**src/rtl/ram_dump_reader.sv**
```systemverilog
// RAM read-back engine: walks a word range on the RAM debug read port and
// streams {address, word} pairs out through a valid/ready port, buffering up
// to two words so that no word is ever lost or repeated when the sink stalls.
module ram_dump_reader #(
  parameter int ADDR_W = 10,
  parameter int DATA_W = 32
) (
  input  logic              clk,
  input  logic              rst,
  input  logic              start,
  input  logic [ADDR_W-1:0] base_addr,
  input  logic [ADDR_W:0]   word_count,
  output logic              busy,
  output logic              done,
  output logic              mem_ce,
  output logic [ADDR_W-1:0] mem_addr,
  input  logic [DATA_W-1:0] mem_rdata,
  output logic              out_valid,
  input  logic              out_ready,
  output logic [DATA_W-1:0] out_data,
  output logic [ADDR_W-1:0] out_addr
);

  typedef enum logic [1:0] {
    S_IDLE = 2'd0,
    S_RUN  = 2'd1,
    S_FIN  = 2'd2
  } state_t;

  state_t              r_state;
  logic                r_busy;
  logic                r_done;
  logic [ADDR_W-1:0]   r_base;
  logic [ADDR_W:0]     r_count;
  logic [ADDR_W:0]     r_issued;
  logic [ADDR_W:0]     r_accepted;

  // read issued last cycle; its data is on mem_rdata this cycle
  logic                r_rd_vld_p1;
  logic [ADDR_W-1:0]   r_rd_addr_p1;

  // two-entry buffer: head drives the output port, skid catches the word
  // that arrives while the head is stalled
  logic                r_head_vld;
  logic [DATA_W-1:0]   r_head_data;
  logic [ADDR_W-1:0]   r_head_addr;
  logic                r_skid_vld;
  logic [DATA_W-1:0]   r_skid_data;
  logic [ADDR_W-1:0]   r_skid_addr;

  logic                w_push;
  logic                w_pop;
  logic [1:0]          w_occ;
  logic [1:0]          w_occ_after;
  logic [1:0]          w_load;
  logic                w_remain;
  logic                w_mem_ce;
  logic [ADDR_W-1:0]   w_mem_addr;
  logic [ADDR_W:0]     w_acc_next;
  logic                w_last_pop;

  assign w_push      = r_rd_vld_p1;
  assign w_pop       = r_head_vld && out_ready;
  assign w_occ       = {1'b0, r_head_vld} + {1'b0, r_skid_vld};
  assign w_occ_after = w_occ - {1'b0, w_pop};
  // reads in flight plus words held once this cycle's pop is taken out
  assign w_load      = {1'b0, r_rd_vld_p1} + w_occ_after;
  assign w_remain    = (r_issued != r_count);
  // issue is combinational so a pop from a full buffer frees a slot at once,
  // which keeps one word per cycle flowing with only two entries
  assign w_mem_ce    = (r_state == S_RUN) && w_remain && (w_load < 2'd2);
  assign w_mem_addr  = r_base + r_issued[ADDR_W-1:0];
  assign w_acc_next  = r_accepted + {{ADDR_W{1'b0}}, 1'b1};
  assign w_last_pop  = w_pop && (w_acc_next == r_count);

  // Control FSM: latches the request, counts issued and accepted words
  always_ff @(posedge clk or posedge rst) begin
    if (rst) begin
      r_state    <= S_IDLE;
      r_busy     <= 1'b0;
      r_done     <= 1'b0;
      r_base     <= '0;
      r_count    <= '0;
      r_issued   <= '0;
      r_accepted <= '0;
    end else begin
      case (r_state)
        S_IDLE: begin
          r_done <= 1'b0;
          if (start) begin
            r_base     <= base_addr;
            r_count    <= word_count;
            r_issued   <= '0;
            r_accepted <= '0;
            if (word_count != '0) begin
              r_state <= S_RUN;
              r_busy  <= 1'b1;
            end else begin
              r_done  <= 1'b1;
            end
          end
        end
        S_RUN: begin
          if (w_mem_ce) begin
            r_issued <= r_issued + {{ADDR_W{1'b0}}, 1'b1};
          end
          if (w_pop) begin
            r_accepted <= w_acc_next;
          end
          if (w_last_pop) begin
            r_state <= S_FIN;
            r_busy  <= 1'b0;
            r_done  <= 1'b1;
          end
        end
        S_FIN: begin
          r_done  <= 1'b0;
          r_state <= S_IDLE;
        end
        default: begin
          r_state <= S_IDLE;
          r_busy  <= 1'b0;
          r_done  <= 1'b0;
        end
      endcase
    end
  end

  // ---- stage p1: remember which address the RAM is returning next cycle
  always_ff @(posedge clk or posedge rst) begin
    if (rst) begin
      r_rd_vld_p1  <= 1'b0;
      r_rd_addr_p1 <= '0;
    end else begin
      r_rd_vld_p1 <= w_mem_ce;
      if (w_mem_ce) begin
        r_rd_addr_p1 <= w_mem_addr;
      end
    end
  end

  // ---- stage p2: capture returning words into head/skid, refill head on pop
  always_ff @(posedge clk or posedge rst) begin
    if (rst) begin
      r_head_vld  <= 1'b0;
      r_head_data <= '0;
      r_head_addr <= '0;
      r_skid_vld  <= 1'b0;
      r_skid_data <= '0;
      r_skid_addr <= '0;
    end else begin
      if (!r_head_vld || w_pop) begin
        if (r_skid_vld) begin
          r_head_vld  <= 1'b1;
          r_head_data <= r_skid_data;
          r_head_addr <= r_skid_addr;
          r_skid_vld  <= w_push;
          if (w_push) begin
            r_skid_data <= mem_rdata;
            r_skid_addr <= r_rd_addr_p1;
          end
        end else if (w_push) begin
          r_head_vld  <= 1'b1;
          r_head_data <= mem_rdata;
          r_head_addr <= r_rd_addr_p1;
        end else begin
          r_head_vld  <= 1'b0;
        end
      end else if (w_push) begin
        r_skid_vld  <= 1'b1;
        r_skid_data <= mem_rdata;
        r_skid_addr <= r_rd_addr_p1;
      end
    end
  end

  assign busy      = r_busy;
  assign done      = r_done;
  assign mem_ce    = w_mem_ce;
  assign mem_addr  = w_mem_addr;
  assign out_valid = r_head_vld;
  assign out_data  = r_head_data;
  assign out_addr  = r_head_addr;

endmodule

```
**config.mk**
```make
export PLATFORM = asap7
export DESIGN_NAME = ram_dump_reader
export DESIGN_NICKNAME = d
export VERILOG_FILES = /design/src/rtl/ram_dump_reader.sv
export SDC_FILE = /design/constraint.sdc
export NUM_CORES = 1
export LEC_CHECK = 0
export BUFFER_PORTS_ARGS = -buffer_cell BUFx2_ASAP7_75t_R
export CAP_MARGIN = 15
export CORE_MARGIN = 1
export CORE_UTILIZATION = 45
export CORNER = BC
export DETAILED_ROUTE_END_ITERATION = 7
export PLACE_DENSITY = 0.71
export SLEW_MARGIN = 20
export SYNTH_ARGS = -nofsm -noshare
export SYNTH_HDL_FRONTEND = slang
export SYNTH_SLANG_ARGS = --single-unit
```
**constraint.sdc**
```tcl
# times in ps, capacitances in fF
create_clock -name clk -period 660 [get_ports clk]
set_input_delay 33 -clock clk [delete_from_list [all_inputs] [get_ports clk]]
set_output_delay 33 -clock clk [all_outputs]
set_load 0.5 [all_outputs]
```
==> metrics, run 1 <==
status=completed; post-synth top area cell=DFFASRHQNx1; switching share of power=34.8%; Die W=17.6 µm; Skew-Pair Late Insertion Delay=63 ps; Synth Flop Type=DFFASRHQNx1; Crit Path Category=register to output pin; clock skew=4.84 ps; core area=239 µm²; asr flop ratio synth=100%; Worst EP required=627 ps; most common cell in the netlist=DFFASRHQNx1; Iter 0 DRT Violations=189; routed via count=7,923; TNS Setup=0 ps; CTS H-tree lvls=4; PD cells=13,600 nW/µm²; fin. max-slew vios=0; LEAKAGE=69.5 nW; via count of the first global-routing pass=7,271; Avg Cell Area, Syn=0.150 µm²; startpoint types=register; RSZ-0062 raised after global routing=no; worst ir drop on vdd=4.00 mV; largest net degree at the start of global routing=55; CTS tree=done; Root Driver=BUFx4; number of clock sinks=144; dpl ws=313 ps; CP Capture Type=output pin; row cnt=57; antenna viol nets, final=0; global route total overflow=0; antenna cells=0; fin util=57.9%; die height=17.6 µm; Ys Warns=1; Fmax=2.44 GHz; total power=1.88 mW; HPWL Detailed=1.41 mm; P_int=1.23 mW; Max-Cap Viols=0; Avg WL per Cell=1.81 µm; post-layout net count=1,138; I/O pin cnt=113; gpl congestion=0.545; Setup Viol. Count Final=0; most frequent cells after synthesis=DFFASRHQNx1, NAND2x1, INVx1; Port Buffer Count=112; share of the synthesized area in the top cell type=49.8%; clock share of power=17.9%; TritonRoute pass-1 iters=4; dpl cell area=125 µm²; Die ar.=310 µm²; TritonCTS Buffers=17; clock-pin slew on the worst setup and hold paths=14 ps; Seq pwr share=34.7%; Fillers=1,257; post-CTS resize count=0; setup ws final=249 ps; fin crit period=411 ps; sequential-to-total area share from yosys stat=49.8%; worst slew pin tran=149 ps; minimum hold slack=6.60 ps; drt drc=0; Cells after Synth=732; Final Cell Area=139 µm²; placed cells=1,060; Final Cycle Share=62.2%; Cell Area, Synth=110 µm²; #FFs+latches synth=144; Combinational Power Share=47.4%; library cells used by synthesis=35; area delta synth->final=26.4%; gr usage total=8.82%; worst-path fanout max=6; total wire length=2.17 mm; initial core utilization=45.8%; largest cells by area after synthesis=DFFASRHQNx1, NAND2x1, OA21x2, OA211x2, AO21x1; first-pass GRT wire length=3.56 mm; Fin. Hold Viols=0; fraction of layout cells with a size suffix above 1=42.7%; WP data arrival=378 ps; Net Switching=0.654 mW; Max clock buf depth=2; Hold Path Class=primary input to register; Via density=6.58; Worst slew margin=53.3%; Finished Layout Cells=1,204
[final timing paths]
path / from / endpoint / slack (ps) / cells past startpoint
max in group asynchronous: rst / r_issued[1]$_DFFE_PP0P_ / 517 / 6
min reg2reg: out_data[28]$_DFFE_PP0P_ / out_data[28]$_DFFE_PP0P_ / 48 / 2
min in group asynchronous: rst / out_data[8]$_DFFE_PP0P_ / 8 / 4
max: r_issued[0]$_DFFE_PP0P_ / mem_addr[9] / 249 / 14
min: base_addr[5] / r_base[5]$_DFFE_PP0P_ / 7 / 4
max reg2reg: r_issued[0]$_DFFE_PP0P_ / r_rd_addr_p1[9]$_DFFE_PP0P_ / 333 / 14
[power groups by stage]
stage	clock network (mW)	registers, mW	logic (mW)
after detailed placement	0	0.658	0.871
after global placement	0	0.656	0.864
after global routing	0.350	0.660	0.937
after floorplan	0	0.641	0.745
final	0.337	0.652	0.891
after CTS	0.340	0.651	0.889
[placed cells by master, fill, tap and decap left out, types with 16 or more instances in the layout]
master	count
TIEHIx1	144
XNOR2x2	29
OA21x2	80
BUFx2	224
NAND2x1	119
BUFx10	16
OA211x2	46
DFFASRHQNx1	144
INVx1	87
OAI21x1	16
AO21x1	58
[cells by family after synthesis]
logic type               Yosys count  synth area share [%]
flip-flops                       144                  49.8
AO/OA/AOI/OAI                    213                  20.4
XOR/XNOR                          39                  5.70
other                              1                0.0399
buffers and inverters            136                  6.89
adder cells (fa/ha/maj)           12                  1.70
AND/OR/NAND/NOR                  187                  15.5
[final cells by class]
type	instances	area [µm²]	share of cell area (%)
Tap cell	114	3.32	2.40
Clock buffer	24	4.51	3.25
Timing Repair Buffer	230	17.5	12.6
Clock inverter	8	1.02	0.736
Tie cell	144	6.30	4.54
Inverter	89	3.94	2.84
Multi-Input combinational cell	451	47.5	34.3
Sequential cell	144	54.6	39.4
[routing by layer]
metal | wire length, µm | GRT usage (%) | vias up
M1 | - | - | 2951
M2 | 871 | 21.2 | 4478
M3 | 1050 | 17.5 | 429
M4 | 197 | 2.68 | 65
M5 | 59 | 1.98 | 0
M6 | 0 | 0 | 0
M7 | 0 | 0 | -
[sequential cells by signal (all words and copies together), names as in the netlist]
register and count:
out_data 32, r_skid_data 32, r_accepted 11, r_count 11, r_issued 11, out_addr 10, r_base 10, r_rd_addr_p1 10
r_skid_addr 10, r_state 2, busy 1, done 1, out_valid 1, r_rd_vld_p1 1, r_skid_vld 1
[critical path, stage by stage (launching register included)]
cell	delay [ps]
DFFASRHQNx1	57
NOR2x1	18
FAx1	18
INVx1	12
FAx1	17
INVx1	12
FAx1	23
INVx1	14
FAx1	26
MAJx2	23
MAJx2	20
MAJx2	18
MAJx2	18
XNOR2x2	26
BUFx2	14
[repair_timing]
| action | 4_1_cts | 5_1_grt |
|---|---|---|
| setup endpoints to repair | 0 | 0 |
| hold buffers | 110 | 0 |
| endpoints found under the hold margin | 78 | 0 |
| setup buffers | 0 | 0 |
(Power assumes the default switching activity.)
==> run 2, diff against run 1 <==
--- a/config.mk
+++ b/config.mk
@@ -5,6 +5,7 @@
 export SDC_FILE = /design/constraint.sdc
 export NUM_CORES = 1
 export LEC_CHECK = 0
+export ABC_AREA = 1
 export BUFFER_PORTS_ARGS = -buffer_cell BUFx2_ASAP7_75t_R
 export CAP_MARGIN = 15
 export CORE_MARGIN = 1
==> constraint.sdc (replaced) <==
# times in ps, capacitances in fF
create_clock -name clk -period 430 [get_ports clk]
set_input_delay 21.5 -clock clk [delete_from_list [all_inputs] [get_ports clk]]
set_output_delay 21.5 -clock clk [all_outputs]
set_load 0.5 [all_outputs]
==> run 2 against run 1 <==
Effect of this change:
- the run now ends with negative hold slack unresolved
- combinational power up 62%
- clock power rose by 51%
- sequential cell count is the same
- utilization is 0.74 points higher
- total power up 58%
- die area grew 5.7%
- synthesized cell count grew 14%
- via count is 6.6% higher
- clock skew decreased by 0.081 ps
- hold slack got worse by 9.5 ps
- sequential power is 56% higher
- largest cell class unchanged
- highest routed layer unchanged
==> metrics, run 2 <==
status=complete, but fails checks; failing checks=negative hold slack; CTS H-tree lvls=4; clock skew=4.76 ps; r2r startpoint=r_issued[0]$_DFFE_PP0P_; antenna viol nets, final=0; gpl congestion=0.555; CP peak stage delay=59 ps; initial core utilization=45.7%; TritonCTS Buffers=17; placed cells=1,171; Synth Flop Type=DFFASRHQNx1; Max-Cap Viols=0; Setup Viol. Count Final=0; LEAKAGE=72.8 nW; Final Cell Area=150 µm²; Crit Path Category=register to output pin; Die ar.=328 µm²; Reg2Reg Depth=15; asr flop ratio synth=100%; core area=255 µm²; RSZ-0062 raised after global routing=no; R2R Setup Slk=112 ps; CTS Hold Bufs=164; Port Buffer Count=112; most common cell in the netlist=DFFASRHQNx1; post-layout net count=1,299; I/O pin cnt=113; TNS Setup=0 ps; HPWL Detailed=1.54 mm; fin. max-slew vios=0; Fin. Hold Viols=2; Hold Path Class=primary input to async pin; gr usage total=8.64%; die height=18.1 µm; Critical Path, Cell by Cell=NOR2x1, FAx1, INVx1, FAx1, INVx1, FAx1, INVx1, FAx1, INVx1, AO221x1, AND2x2, NAND2x1, AO21x1, XOR2x2, BUFx2; Final Cycle Share=90.0%; first-pass GRT wire length=3.77 mm; minimum hold slack=-2.85 ps; Cell Area, Synth=117 µm²; Slowest-stage cell, CP=DFFASRHQNx1; #FFs+latches synth=144; Via density=6.17; startpoint types=register; Multi-input gate area=53.6 µm²; Finished Layout Cells=1,369; Cells after Synth=835; fraction of layout cells with a size suffix above 1=34.3%; most frequent cells after synthesis=DFFASRHQNx1, NOR2x1, INVx1; Worst EP required=409 ps; Skew-Pair Late Insertion Delay=64 ps; area delta synth->final=28.3%; global route total overflow=0; postcts setup bufs=0; via count of the first global-routing pass=8,172; TritonRoute pass-1 iters=4; drt drc=0; Avg WL per Cell=1.66 µm; fin util=58.7%; library cells used by synthesis=32; Root Driver=BUFx4; leading cell type in the layout, fill and taps excluded=BUFx2; routed via count=8,443; CP Capture Type=output pin; post-synth top area cell=DFFASRHQNx1; row cnt=59; PD cells=19,900 nW/µm²; Reg area=54.6 µm²; worst-path fanout max=6; share of the synthesized area in the top cell type=46.7%; Fmax=2.58 GHz; post-CTS resize count=0; CTS tree=done; commonest non-fill, non-tap cells in the layout=BUFx2, DFFASRHQNx1, TIEHIx1; largest cells by area after synthesis=DFFASRHQNx1, NOR2x1, AO21x1, NAND2x1, INVx1; Max clock buf depth=2; Worst slew margin=28.1%; dpl cell area=132 µm²; Ys Warns=1; worst ir drop on vdd=7.22 mV; largest net degree at the start of global routing=74; clock-pin slew on the worst setup and hold paths=12 ps; worst r2r dst=r_rd_addr_p1[9]$_DFFE_PP0P_; Iter 0 DRT Violations=197; number of clock sinks=144; Fillers=1,310; WP data arrival=365 ps; total wire length=2.27 mm; Die W=18.1 µm; worst slew pin tran=230 ps; fin crit period=387 ps; Avg Cell Area, Syn=0.140 µm²; antenna cells=0; sequential-to-total area share from yosys stat=46.7%
## run 2: final cells by class
cell class	count	share of cell area [%]
tap	118	2.30
clock inverter	12	1.07
inverter	120	3.55
sequential	144	36.4
clock buffer	20	2.68
tie	144	4.20
multi-input combinational	526	35.8
timing repair buffer	285	14.0
## run 2: kinds of logic after synthesis
group,count (synthesis),share of synthesized area (%)
and+or+nand+nor,267,21.6
DFF,144,46.7
xor gates and xnor gates,32,4.39
buffers and inverters,164,7.42
other,1,0.0375
adders and majority gates,4,0.699
AOI/OAI and AO/OA,223,19.1
## run 2: worst max-delay path, delay by kind of cell (launching register included)
kind | cells | cell delay [ps]
adder cells (fa/ha/maj) | 4 | 76
AO/OA/AOI/OAI | 2 | 36
flip-flops | 1 | 59
AND/OR/NAND/NOR | 3 | 44
buffers and inverters | 5 | 63
XOR/XNOR | 1 | 25
## run 2: worst max-delay path by stage
stage                                        from                          end  slack (ps)  cells past startpoint
final                     r_issued[0]$_DFFE_PP0P_                  mem_addr[9]          43                     15
after global routing      r_issued[0]$_DFFE_PP0P_                  mem_addr[9]          32                     15
after CTS                 r_issued[0]$_DFFE_PP0P_                  mem_addr[9]          42                     15
after detailed placement  r_issued[0]$_DFFE_PP0P_                  mem_addr[9]         111                     15
after global placement    r_issued[0]$_DFFE_PP0P_                  mem_addr[9]         114                     15
after floorplan           r_issued[0]$_DFFE_PP0P_  r_rd_addr_p1[9]$_DFFE_PP0P_         133                     16
## run 2: through the flow
step,total power [mW],worst slack (ps),hold WS (ps)
after floorplan,2.12,133,24.4
after global placement,2.32,114,36.2
after detailed placement,2.34,111,36.4
after CTS,2.98,42.0,1.26
after global routing,3.09,31.7,2.68
final,2.98,43.1,-2.85
## run 2: power breakdown
group	total (mW)	switching, mW	internal, mW
combinational	1.44	0.675	0.769
clock	0.510	0.229	0.281
sequential	1.02	0.212	0.811
## run 2: routing by layer
metal / track usage, % / wire, µm / up-vias
M5: 2.25 / 68 / 0
M2: 19.5 / 862 / 4641
M6: 0 / 0 / 0
M7: 0 / 0 / -
M4: 2.41 / 196 / 84
M3: 18.1 / 1140 / 404
M1: - / - / 3314
==> run 3, diff against run 2 <==
--- a/config.mk
+++ b/config.mk
@@ -9,10 +9,11 @@
 export BUFFER_PORTS_ARGS = -buffer_cell BUFx2_ASAP7_75t_R
 export CAP_MARGIN = 15
 export CORE_MARGIN = 1
-export CORE_UTILIZATION = 45
+export CORE_UTILIZATION = 60
 export CORNER = BC
+export CTS_BUF_LIST = BUFx4_ASAP7_75t_R
 export DETAILED_ROUTE_END_ITERATION = 7
-export PLACE_DENSITY = 0.71
+export PLACE_DENSITY = 0.88
 export SLEW_MARGIN = 20
 export SYNTH_ARGS = -nofsm -noshare
 export SYNTH_HDL_FRONTEND = slang
==> run 3 against run 2 <==
Effect of this change:
- the run now ends clean
- hold slack better by 5.0 ps
- register-to-register slack got worse by 4 ps
- largest cell class unchanged
- worst setup slack improved by 0.22 ps
- clock power down 33%
==> metrics, run 3 (same netlist as run 2, synthesis figures left out) <==
hold path start=mem_rdata[30]; drt drc=0; R2R Setup Slk=107 ps; Reg2Reg Depth=15; worst r2r dst=r_rd_addr_p1[9]$_DFFE_PP0P_; worst ir drop on vdd=7.34 mV; gr usage total=11.4%; status=completed; CP peak stage delay=62 ps; gpl congestion=0.554; WP data arrival=365 ps; Via density=6.46; HPWL Detailed=1.54 mm; Max-Cap Viols=0; fin. max-slew vios=0; r2r startpoint=r_issued[0]$_DFFE_PP0P_; routed via count=8,672; worst slew pin tran=194 ps; TritonCTS Buffers=17; antenna cells=0; area delta synth->final=26.4%; Buf/Inv on CP=5; clock-pin slew on the worst setup and hold paths=21 ps; startpoint types=register; TNS Setup=0 ps; fin crit period=387 ps; LEAKAGE=70.2 nW; CTS H-tree lvls=4; antenna viol nets, final=0; dpl cell area=132 µm²; largest net degree at the start of global routing=66; hold depth=4; core area=191 µm²; CP top delay family=adder cells; Setup Viol. Count Final=0; global route total overflow=0; Fmax=2.59 GHz; first-pass GRT wire length=3.78 mm; Critical Path, Cell by Cell=NOR2x1, FAx1, INVx1, FAx1, INVx1, FAx1, INVx1, FAx1, INVx1, AO221x1, AND2x2, NAND2x1, AO21x1, XOR2x2, BUFx2; Final Cell Area=148 µm²; fraction of layout cells with a size suffix above 1=33.7%; Slowest-stage cell, CP=DFFASRHQNx1; Iter 0 DRT Violations=349; Worst slew margin=39.3%; via count of the first global-routing pass=8,038; Fin. Hold Viols=0; commonest non-fill, non-tap cells in the layout=BUFx2, DFFASRHQNx1, TIEHIx1; Root Driver=BUFx4; Avg WL per Cell=1.77 µm; row cnt=51; number of clock sinks=144; worst-path fanout max=6; Port Buffer Count=112; clock skew=4.31 ps; initial core utilization=61.1%; PD cells=18,700 nW/µm²; I/O pin cnt=113; RSZ-0062 raised after global routing=no; die height=16.0 µm; leading cell type in the layout, fill and taps excluded=BUFx2; Crit Path Category=register to output pin; total wire length=2.37 mm; CP Capture Type=output pin; CTS tree=done; Reg area=54.6 µm²; Die W=16.0 µm; Hold Path Sink=out_data[30]$_DFFE_PP0P_; TritonRoute pass-1 iters=4; Die ar.=254 µm²; Final Cycle Share=89.9%; Worst EP required=409 ps; Max clock buf depth=2; Multi-input gate area=53.6 µm²; post-layout net count=1,288; Skew-Pair Late Insertion Delay=57 ps; Fillers=797; Hold Path Class=primary input to register
==> run 3: repair_timing <==
| action | CTS | global route |
|---|---|---|
| setup buffers | 0 | 0 |
| gates resized for setup | 0 | 0 |
| hold buffers | 142 | 12 |
| endpoints found under the hold margin | 112 | 12 |
==> run 3: worst max-delay path by stage <==
stage	start	endpoint	slack, ps	cells after the start
after floorplan	r_issued[0]$_DFFE_PP0P_	r_rd_addr_p1[9]$_DFFE_PP0P_	133	16
after global placement	r_issued[0]$_DFFE_PP0P_	mem_addr[9]	115	15
after detailed placement	r_issued[0]$_DFFE_PP0P_	mem_addr[9]	109	15
after CTS	r_issued[0]$_DFFE_PP0P_	mem_addr[9]	43	15
after global routing	r_issued[0]$_DFFE_PP0P_	mem_addr[9]	29	15
final	r_issued[0]$_DFFE_PP0P_	mem_addr[9]	43	15
==> run 3: layer usage <==
metal,wire length [µm],vias up,track usage [%]
M6,0,0,0
M4,267,87,3.11
M1,-,3292,-
M2,778,4689,25.7
M5,75,0,2.75
M7,0,-,0
M3,1250,604,24.3
==> run 3: tightest hold or removal path, stage by stage <==
cell and delay [ps]:
BUFx2 11, BUFx2 13, AO21x1 13, AO21x1 14
==> run 3: report_power, final <==
group	internal, mW	switching, mW
Combinational	0.727	0.672
Sequential	0.805	0.217
Clock	0.122	0.219
==> run 3: per-stage QoR <==
stage / hold slack [ps] / power (mW) / std cells / setup slack, ps / util, %
CTS: 0.118 / 2.74 / 1330 / 42.9 / 76.8
global route: -0.187 / 2.85 / 1342 / 29.3 / 77.2
finish: 2.14 / 2.76 / 1342 / 43.3 / 77.2
floorplan: 24.4 / 2.12 / 978 / 133 / -
global placement: 36.2 / 2.31 / 1154 / 115 / 68.9
detailed placement: 31.7 / 2.34 / 1156 / 109 / 69.2
==> run 3: final cells by class <==
cell class | instances | share of cell area [%]
sequential | 144 | 37.0
multi-input combinational | 526 | 36.3
timing repair buffer | 274 | 14.0
tie | 144 | 4.27
inverter | 120 | 3.61
tap | 102 | 2.02
clock inverter | 15 | 1.60
clock buffer | 17 | 1.18
